===== src/rtl/arith_pkg.sv =====
// -----------------------------------------------------------------------------
// arith_pkg
//   Shared definitions for the arithmetic datapath blocks.
//
//   Contents
//     ARITH_WIDTH    default operand/result width for the datapath
//     state_t        control state encoding of the bit-serial subtractor
//     sub_overflow   signed-overflow rule for a two's-complement subtraction
// -----------------------------------------------------------------------------
package arith_pkg;

    // Default operand width used by the datapath blocks.
    localparam int ARITH_WIDTH = 4;

    // Control states of the bit-serial subtractor. The encoding 2'd3 is
    // unused; the FSM returns to ST_IDLE if it ever lands there.
    typedef enum logic [1:0] {
        ST_IDLE = 2'd0,
        ST_RUN  = 2'd1,
        ST_DONE = 2'd2
    } state_t;

    // Signed overflow of a - b. It can only happen when the operands have
    // different signs, and shows up as a result whose sign differs from the
    // minuend's sign.
    function automatic logic sub_overflow(
        input logic a_msb,
        input logic b_msb,
        input logic diff_msb
    );
        return (a_msb != b_msb) && (diff_msb != a_msb);
    endfunction

endpackage : arith_pkg


===== src/rtl/full_adder.sv =====
// -----------------------------------------------------------------------------
// full_adder
//   One-bit full adder, shared with the parallel adder in the datapath.
//
//   Ports
//     a, b   in   1   addend bits
//     cin    in   1   carry in
//     sum    out  1   a ^ b ^ cin
//     cout   out  1   carry out
// -----------------------------------------------------------------------------
module full_adder (
    input  logic a,
    input  logic b,
    input  logic cin,
    output logic sum,
    output logic cout
);

    logic half_sum;

    assign half_sum = a ^ b;
    assign sum      = half_sum ^ cin;
    assign cout     = (a & b) | (cin & half_sum);

endmodule : full_adder


===== src/rtl/serial_subtractor.sv =====
// -----------------------------------------------------------------------------
// serial_subtractor
//   Bit-serial two's-complement subtractor: diff = a - b, one bit per clock,
//   LSB first. The subtraction is done as a + ~b + 1 with a single full adder;
//   the +1 comes from presetting the carry to 1 at launch.
//
//   A controller launches an operation with start while ready=1. The operands
//   are latched on that edge, WIDTH RUN cycles follow, and then valid pulses
//   for one cycle with the final diff/ovf. diff and ovf are held until the
//   next result replaces them. Holding start high relaunches straight from
//   DONE, giving one result every WIDTH+1 cycles.
//
//   Parameters
//     WIDTH   operand/result width, two's complement, WIDTH >= 2
//
//   Ports
//     clk     in   1      clock, rising edge
//     rst     in   1      synchronous, active-high reset
//     start   in   1      launch request, accepted only while ready=1
//     a       in   WIDTH  minuend, sampled on the accepted-start edge
//     b       in   WIDTH  subtrahend, sampled on the accepted-start edge
//     ready   out  1      1 in IDLE and DONE, 0 in RUN
//     valid   out  1      one-cycle pulse, diff/ovf are final
//     diff    out  WIDTH  a - b modulo 2^WIDTH
//     ovf     out  1      signed overflow of a - b
// -----------------------------------------------------------------------------
module serial_subtractor
    import arith_pkg::*;
#(
    parameter int WIDTH = ARITH_WIDTH
) (
    input  logic             clk,
    input  logic             rst,
    input  logic             start,
    input  logic [WIDTH-1:0] a,
    input  logic [WIDTH-1:0] b,
    output logic             ready,
    output logic             valid,
    output logic [WIDTH-1:0] diff,
    output logic             ovf
);

    localparam int                CNT_W    = $clog2(WIDTH);
    localparam logic [CNT_W-1:0]  LAST_BIT = CNT_W'(WIDTH - 1);

    // -------------------------------------------------------------------------
    // Declarations
    // -------------------------------------------------------------------------
    state_t             state;
    state_t             state_next;

    logic [WIDTH-1:0]   sa;          // minuend, shifted right each RUN cycle
    logic [WIDTH-1:0]   sb;          // inverted subtrahend, shifted likewise
    logic               carry;       // ripple carry between successive bits
    logic [CNT_W-1:0]   bitcnt;      // index of the bit being produced
    logic               a_msb;       // operand signs, kept for the overflow
    logic               b_msb;       // check after the shifters lose them

    // Partial result: the low WIDTH-1 bits, filled MSB-first so that the bit
    // produced in the last RUN cycle completes the word on its own.
    logic [WIDTH-2:0]   acc;

    logic               fa_sum;
    logic               fa_cout;
    logic               launch;
    logic               last_bit;
    logic [WIDTH-1:0]   result_full;

    // -------------------------------------------------------------------------
    // Bit slice
    // -------------------------------------------------------------------------
    full_adder u_full_adder (
        .a    (sa[0]),
        .b    (sb[0]),
        .cin  (carry),
        .sum  (fa_sum),
        .cout (fa_cout)
    );

    // A start is accepted in IDLE and DONE alike; DONE relaunches back-to-back.
    assign launch      = ready & start;
    assign last_bit    = (state == ST_RUN) && (bitcnt == LAST_BIT);
    assign result_full = {fa_sum, acc};

    // -------------------------------------------------------------------------
    // FSM: state register
    // -------------------------------------------------------------------------
    // NOTE: sequential state uses non-blocking assignments so every flop
    // samples the pre-edge value of every other flop, regardless of the order
    // in which the always blocks are evaluated.
    always_ff @(posedge clk) begin
        if (rst) begin
            state <= ST_IDLE;
        end else begin
            state <= state_next;
        end
    end

    // -------------------------------------------------------------------------
    // FSM: next-state logic
    // -------------------------------------------------------------------------
    // NOTE: the default assignment at the top of a combinational block gives
    // every path a value, so no latch is inferred.
    always_comb begin
        state_next = ST_IDLE;
        case (state)
            ST_IDLE: state_next = start ? ST_RUN : ST_IDLE;
            ST_RUN:  state_next = (bitcnt == LAST_BIT) ? ST_DONE : ST_RUN;
            ST_DONE: state_next = start ? ST_RUN : ST_IDLE;
            default: state_next = ST_IDLE;
        endcase
    end

    // -------------------------------------------------------------------------
    // FSM: outputs, decoded from the state register only
    // -------------------------------------------------------------------------
    always_comb begin
        ready = 1'b0;
        valid = 1'b0;
        case (state)
            ST_IDLE: ready = 1'b1;
            ST_DONE: begin
                ready = 1'b1;
                valid = 1'b1;
            end
            default: begin
                ready = 1'b0;
                valid = 1'b0;
            end
        endcase
    end

    // -------------------------------------------------------------------------
    // Datapath
    // -------------------------------------------------------------------------
    // NOTE: every datapath register, including the result, is cleared by
    // reset; a reset mid-operation must leave diff/ovf at zero, not at a stale
    // value from the aborted run.
    always_ff @(posedge clk) begin
        if (rst) begin
            sa     <= '0;
            sb     <= '0;
            carry  <= 1'b0;
            bitcnt <= '0;
            a_msb  <= 1'b0;
            b_msb  <= 1'b0;
            acc    <= '0;
            diff   <= '0;
            ovf    <= 1'b0;
        end else if (launch) begin
            // a - b = a + ~b + 1: invert b here, inject the +1 as carry-in.
            sa     <= a;
            sb     <= ~b;
            carry  <= 1'b1;
            bitcnt <= '0;
            a_msb  <= a[WIDTH-1];
            b_msb  <= b[WIDTH-1];
            acc    <= '0;
        end else if (state == ST_RUN) begin
            sa     <= sa >> 1;
            sb     <= sb >> 1;
            carry  <= fa_cout;
            bitcnt <= bitcnt + CNT_W'(1);
            acc    <= result_full[WIDTH-1:1];
            if (last_bit) begin
                // Result and flag are published together on entry to DONE.
                diff <= result_full;
                ovf  <= sub_overflow(a_msb, b_msb, fa_sum);
            end
        end
    end

endmodule : serial_subtractor


===== config.mk =====
export PLATFORM = ihp-sg13g2
export DESIGN_NAME = serial_subtractor
export DESIGN_NICKNAME = d
export VERILOG_FILES = /design/src/rtl/arith_pkg.sv /design/src/rtl/full_adder.sv /design/src/rtl/serial_subtractor.sv
export SDC_FILE = /design/constraint.sdc
export NUM_CORES = 1
export LEC_CHECK = 0
export ABC_CLOCK_PERIOD_IN_PS = 1900
export BUFFER_PORTS_ARGS = -buffer_cell sg13g2_buf_1
export CAP_MARGIN = 25
export CORE_UTILIZATION = 31
export CTS_CLUSTER_DIAMETER = 60
export DETAILED_ROUTE_END_ITERATION = 12
export PLACE_DENSITY = 0.46
export SLEW_MARGIN = 20
export SYNTH_ARGS = -nofsm -noshare
export SYNTH_HDL_FRONTEND = slang
export SYNTH_HIERARCHICAL = 1
export SYNTH_SLANG_ARGS = --single-unit

===== constraint.sdc =====
create_clock -name clk -period 1.9 [get_ports clk]
set_input_delay 0.19 -clock clk [delete_from_list [all_inputs] [get_ports clk]]
set_output_delay 0.19 -clock clk [all_outputs]
set_load 0.1 [all_outputs]

=== After elaboration in Yosys (flattened, before gate mapping) ===
Index checks and enable logic that the tools add are counted.

* Add/sub/neg operators: 1
* Equality and inequality tests: 5
* Multiplexer cells: 11
* Bitwise logic cells: 8
* Reductions and logical operators: 7

{| class="wikitable"
|+ Operators with widths
! cell !! count
|-
| 4-bit 2-to-1 mux || 4
|-
| 1-bit 2-to-1 mux || 5
|-
| 2-bit equality test (second input constant) || 2
|-
| 4-bit NOT || 1
|-
| 2-bit one-hot mux with 2 select lines || 1
|-
| 2-bit OR reduction || 2
|-
| 1-bit AND || 3
|-
| 3-bit AND reduction || 1
|-
| 2-bit by 1-bit adder with 2-bit output (second input constant) || 1
|-
| 2-bit by 1-bit equality test with 1-bit output (second input constant) || 1
|-
| 1-bit logical AND || 2
|-
| 2-bit zero test || 1
|-
| 2-bit 2-to-1 mux || 1
|-
| 1-bit != test || 2
|-
| 2-bit nonzero test || 1
|-
| 1-bit XOR || 2
|-
| 1-bit NOT || 1
|-
| 1-bit bitwise OR || 1
|}

* Register bits: 23
* Bits of input ports: 11
* Output and inout port bits: 7
* Logic and storage cells: 42

=== Logic depth before layout (Yosys ltp) ===
* Depth in word-level cells: 6
* Gate-level depth with buffers: 5

=== Modules after synthesis ===
Netlist, hierarchy kept.

{| class="wikitable"
|+ Modules (own cells, without submodules)
! module !! instances !! cells each !! area each (sq um)
|-
| serial_subtractor || 1 || 110 || 1926.8
|-
| full_adder || 1 || 5 || 52.6
|}

=== Worst setup path after synthesis ===
OpenSTA, ideal clock, no wires.

* Kind: register to output
* Start point: reg state[1]
* End point: out valid
* Data arrival time: 0.834 ns
* Required time: 1.710 ns
* Path slack: 0.876 ns
* Stages on the path, launching flop included: 2
* Path buffers: 0
* Cell sequence: dfrbpq_1 -> nor2b_1

* Word-level cells in the longest chain between the ends: 2

{| class="wikitable"
|+ Ends and longest elaborated chain
! item !! RTL line !! RTL
|-
| from (decl) || serial_subtractor.sv:49 || <nowiki>state_t state;</nowiki>
|-
| from (signal assigned) || serial_subtractor.sv:95 || <nowiki>state <= state_next;</nowiki>
|-
| 2-bit equality test || serial_subtractor.sv:120 || <nowiki>case (state)</nowiki>
|-
| 1-bit 2-to-1 mux || serial_subtractor.sv:120 ||
|-
| to (decl) || serial_subtractor.sv:38 || <nowiki>output logic valid,</nowiki>
|}

Every way passes these cells.

=== Final worst setup path ===
* Start point: reg state[0]
* End point: reg sb[0]

* Word-level cells in the longest chain between the ends: 5

{| class="wikitable"
|+ Ends and longest elaborated chain
! item !! RTL line !! RTL
|-
| 2-bit equality test / 2-bit zero test (equally long branches) || serial_subtractor.sv:120 ||
|-
| 2-bit OR reduction (no source line) || - ||
|-
| 1-bit 2-to-1 mux || serial_subtractor.sv:120 ||
|-
| 1-bit AND || serial_subtractor.sv:81 || <nowiki>assign launch = ready & start;</nowiki>
|-
| 4-bit 2-to-1 mux / 2-bit nonzero test (equally long branches) || - ||
|-
| to (signal assigned) || serial_subtractor.sv:153 || <nowiki>sb <= ~b;</nowiki>
|-
| to (signal assigned) || serial_subtractor.sv:161 || <nowiki>sb <= sb >> 1;</nowiki>
|-
| to (decl) || serial_subtractor.sv:53 || <nowiki>logic [WIDTH-1:0] sb;</nowiki>
|}

Several ways; a longest one is shown, not always the timed one.
A chain may end at the register's enable or synchronous reset.

==> metrics.md <==
| Metric | Value |
|---|---|
| Run status | complete, no violations |
| Seq/Total Area, Yosys | around 57% |
| Syn-to-layout area delta | 16.3% |
| # DRC | 0 |
| Avg Inst Size Synth | 17.2 um^2 |
| FMAX | 871 MHz |
| CTS Buffer Depth | 2 |
| CTS Hold Bufs | 0 |
| Synth Flop Type | dfrbpq_1 |
| Setup TNS | 0 ns |
| Die X | 115 um |
| Post-layout instance area | 2300 um^2 |
| Gate Count Post-Synth | around 120 |
| Critical path type | reg2reg |
| Setup violators final | 0 |
| Share of the synthesized area in the top cell type | 56.9% |
| Metal2 GRT Util | 9.60% |
| Fin util | 38.5% |
| Final Cycle Share | 60.4% |
| CORE AREA | between 5000 and 6000 um^2 |
| Initial antenna violation count | 0 |
| First-pass GRT wire length | 5.47 mm |
| Ant diodes | 0 |
| Post_cts resized | 0 |
| Post-DP HPWL | between 2 and 3 mm |
| Worst Path Required | 1.99 ns |
| Aggregate routed wire length | 3.40 mm |
| Hold slack final | 0.181 ns |
| Count leader, synth | nand2_1 |
| CTS tree | built |
| #FFs+latches synth | 23 |
| Max-Slew Margin vs Limit | 83.2% |
| Pre-CTS WS | 0.773 ns |
| Postcts setup bufs | 0 |
| Grt Metal4 use | 0% |
| Leading area contributor after synthesis | dfrbpq_1 |
| Yosys warning count | 4 |
| Drt via density | 5.20 |
| Top cells by area, synth | dfrbpq_1, nand2_1, a21oi_1, nor2_1, a221oi_1 |
| Metal3 usage | 6.78% |
| Crit path launch type | flop |
| Fillers | 401 |
| Grt peak-use layer | Metal2 |
| Total clock sinks | 23 |
| Total GRT Usage | 4.02% |
| Clock period minus worst slack | between 1 and 1.5 ns |
| Area of the multi-input gates | 762 um^2 |
| P per Cell Area | 425 nW/um^2 |
| R2R Setup Slk | roughly 0.75 ns |
| Distinct cells, synth | 23 |
| Critical path fanouts, max | 8 |
| Num tapcells | 0 |
| Final nets | roughly 170 |
| Die Y | 115 um |
| Slew @ Worst Pin | 0.421 ns |
| Synth Cell Area | 1980 um^2 |
| CP endpoint kind | flop |
| # rows | 20 |
| Maximum VDD drop | 2.19 mV |
| Top cells by count, synth | nand2_1, dfrbpq_1, nor2_1, a21oi_1, a221oi_1 |
| Max-fanout violation count | 0 |
| Port bufs | 17 |
| Largest net degree at the start of global routing | 9 |
| Inserted Clock Buffers | 5 |
| Layout cell share with drive strength beyond 1 | between 4 and 5% |
| Hold Crit Class | in2reg |
| H-tree depth | 2 |
| Worst Clk Skew | 0.00970 ns |
| Final Hold Fails | 0 |
| # IOs | 18 |
| Clock Latency Late Sink | 0.20 ns |
| Final Worst Setup Slack | 0.752 ns |
| GPL Wtd Cong | about 0.45 |
| Leak | around 0.23 uW |
| Setup repair after global routing missed its margin | no |
| Vias | 827 |
| DIE AREA | ~13000 um^2 |
| Drt wl/cell | 21.4 um |
| Initial Utilization | 33.1% |
| Initial DRC count | 32 |
| CP arrival | 1.23 ns |
| Final ANT Viol Nets | 0 |
| MaxCap Viol Count | 0 |
| Clk root buf | buf_4 |
| Dpl cell area | 2220 um^2 |
| Drt first pass iters | 4 |
| Global route total overflow | 0 |
| Register area | 1130 um^2 |
| Slew Limit Fails | 0 |
| Clock slew seen by the registers of the worst setup and hold paths | about 0.05 ns |
| Number of global-route vias before repair | 900 |
==> power breakdown <==
part / switching [uW] / internal, uW
Clock: 112 / 98.8
Sequential: 11.3 / 679
Combinational: 48.7 / 28.3
Total: 172 / 806
==> kinds of logic (layout without fill, tap and decap cells) <==
family	Yosys count	after routing	synth area share, %
compound gates	23	23	12.1
xor+xnor	4	4	2.93
buf+inv	8	30	4.22
flops	23	23	56.9
mux	2	2	1.83
other cells	1	23	0.367
simple gates	54	54	21.6
==> final timing paths <==
check | endpoint | start | cells past startpoint
max reg2reg | sb[0]$_SDFFE_PP0P_ | state[0]$_SDFF_PP0_ | 5
max | sb[0]$_SDFFE_PP0P_ | state[0]$_SDFF_PP0_ | 5
min | sb[2]$_SDFFE_PP0P_ | b[2] | 4
min reg2reg | diff[3]$_SDFFE_PP0P_ | diff[3]$_SDFFE_PP0P_ | 2
==> cell type report <==
cell class                      count  area share [%]
Timing Repair Buffer               21            6.62
Multi-Input combinational cell     83            33.1
Clock buffer                        5            3.15
Sequential cell                    23            48.9
Clock inverter                      1           0.236
Inverter                            3           0.709
Tie cell                           23            7.25
==> critical path, cell delays in order (launching register included) <==
cell and delay, ns:
dfrbpq_1 0.25, nor2b_2 0.23, buf_1 0.22, nor2_1 0.13, a221oi_1 0.15, nor2_1 0.06
==> metrics by stage <==
stage	std cells	power (uW)
2_1_floorplan	137	758
3_3_place_gp	153	776
3_5_place_dp	153	777
4_1_cts	159	986
5_1_grt	159	1020
6_report	159	979
==> layer usage <==
layer,up-vias,routed length [um]
Metal1,466,-
Metal2,357,1790
Metal3,4,1590
Metal4,0,19
Metal5,-,0
==> registers in the layout (all words and copies together) (netlist names) <==
signal / flops
a_msb: 1
ovf: 1
sb: 4
carry: 1
diff: 4
state: 2
sa: 4
acc: 3
bitcnt: 2
b_msb: 1
==> cell usage in the layout, fill, tap and decap left out <==
cell type and instances:
a21oi_1 14, a221oi_1 5, a22oi_1 2, and2_1 3, buf_1 21, buf_4 5
dfrbpq_1 23, inv_1 4, mux2_1 2, nand2_1 24, nand2b_1 2, nand2b_2 1
nand3b_1 1, nor2_1 17, nor2b_1 2, nor2b_2 1, nor3_1 2, o21ai_1 2
or2_1 1, tiehi 23, xnor2_1 3, xor2_1 1
Power figures use the tool's default switching activity.
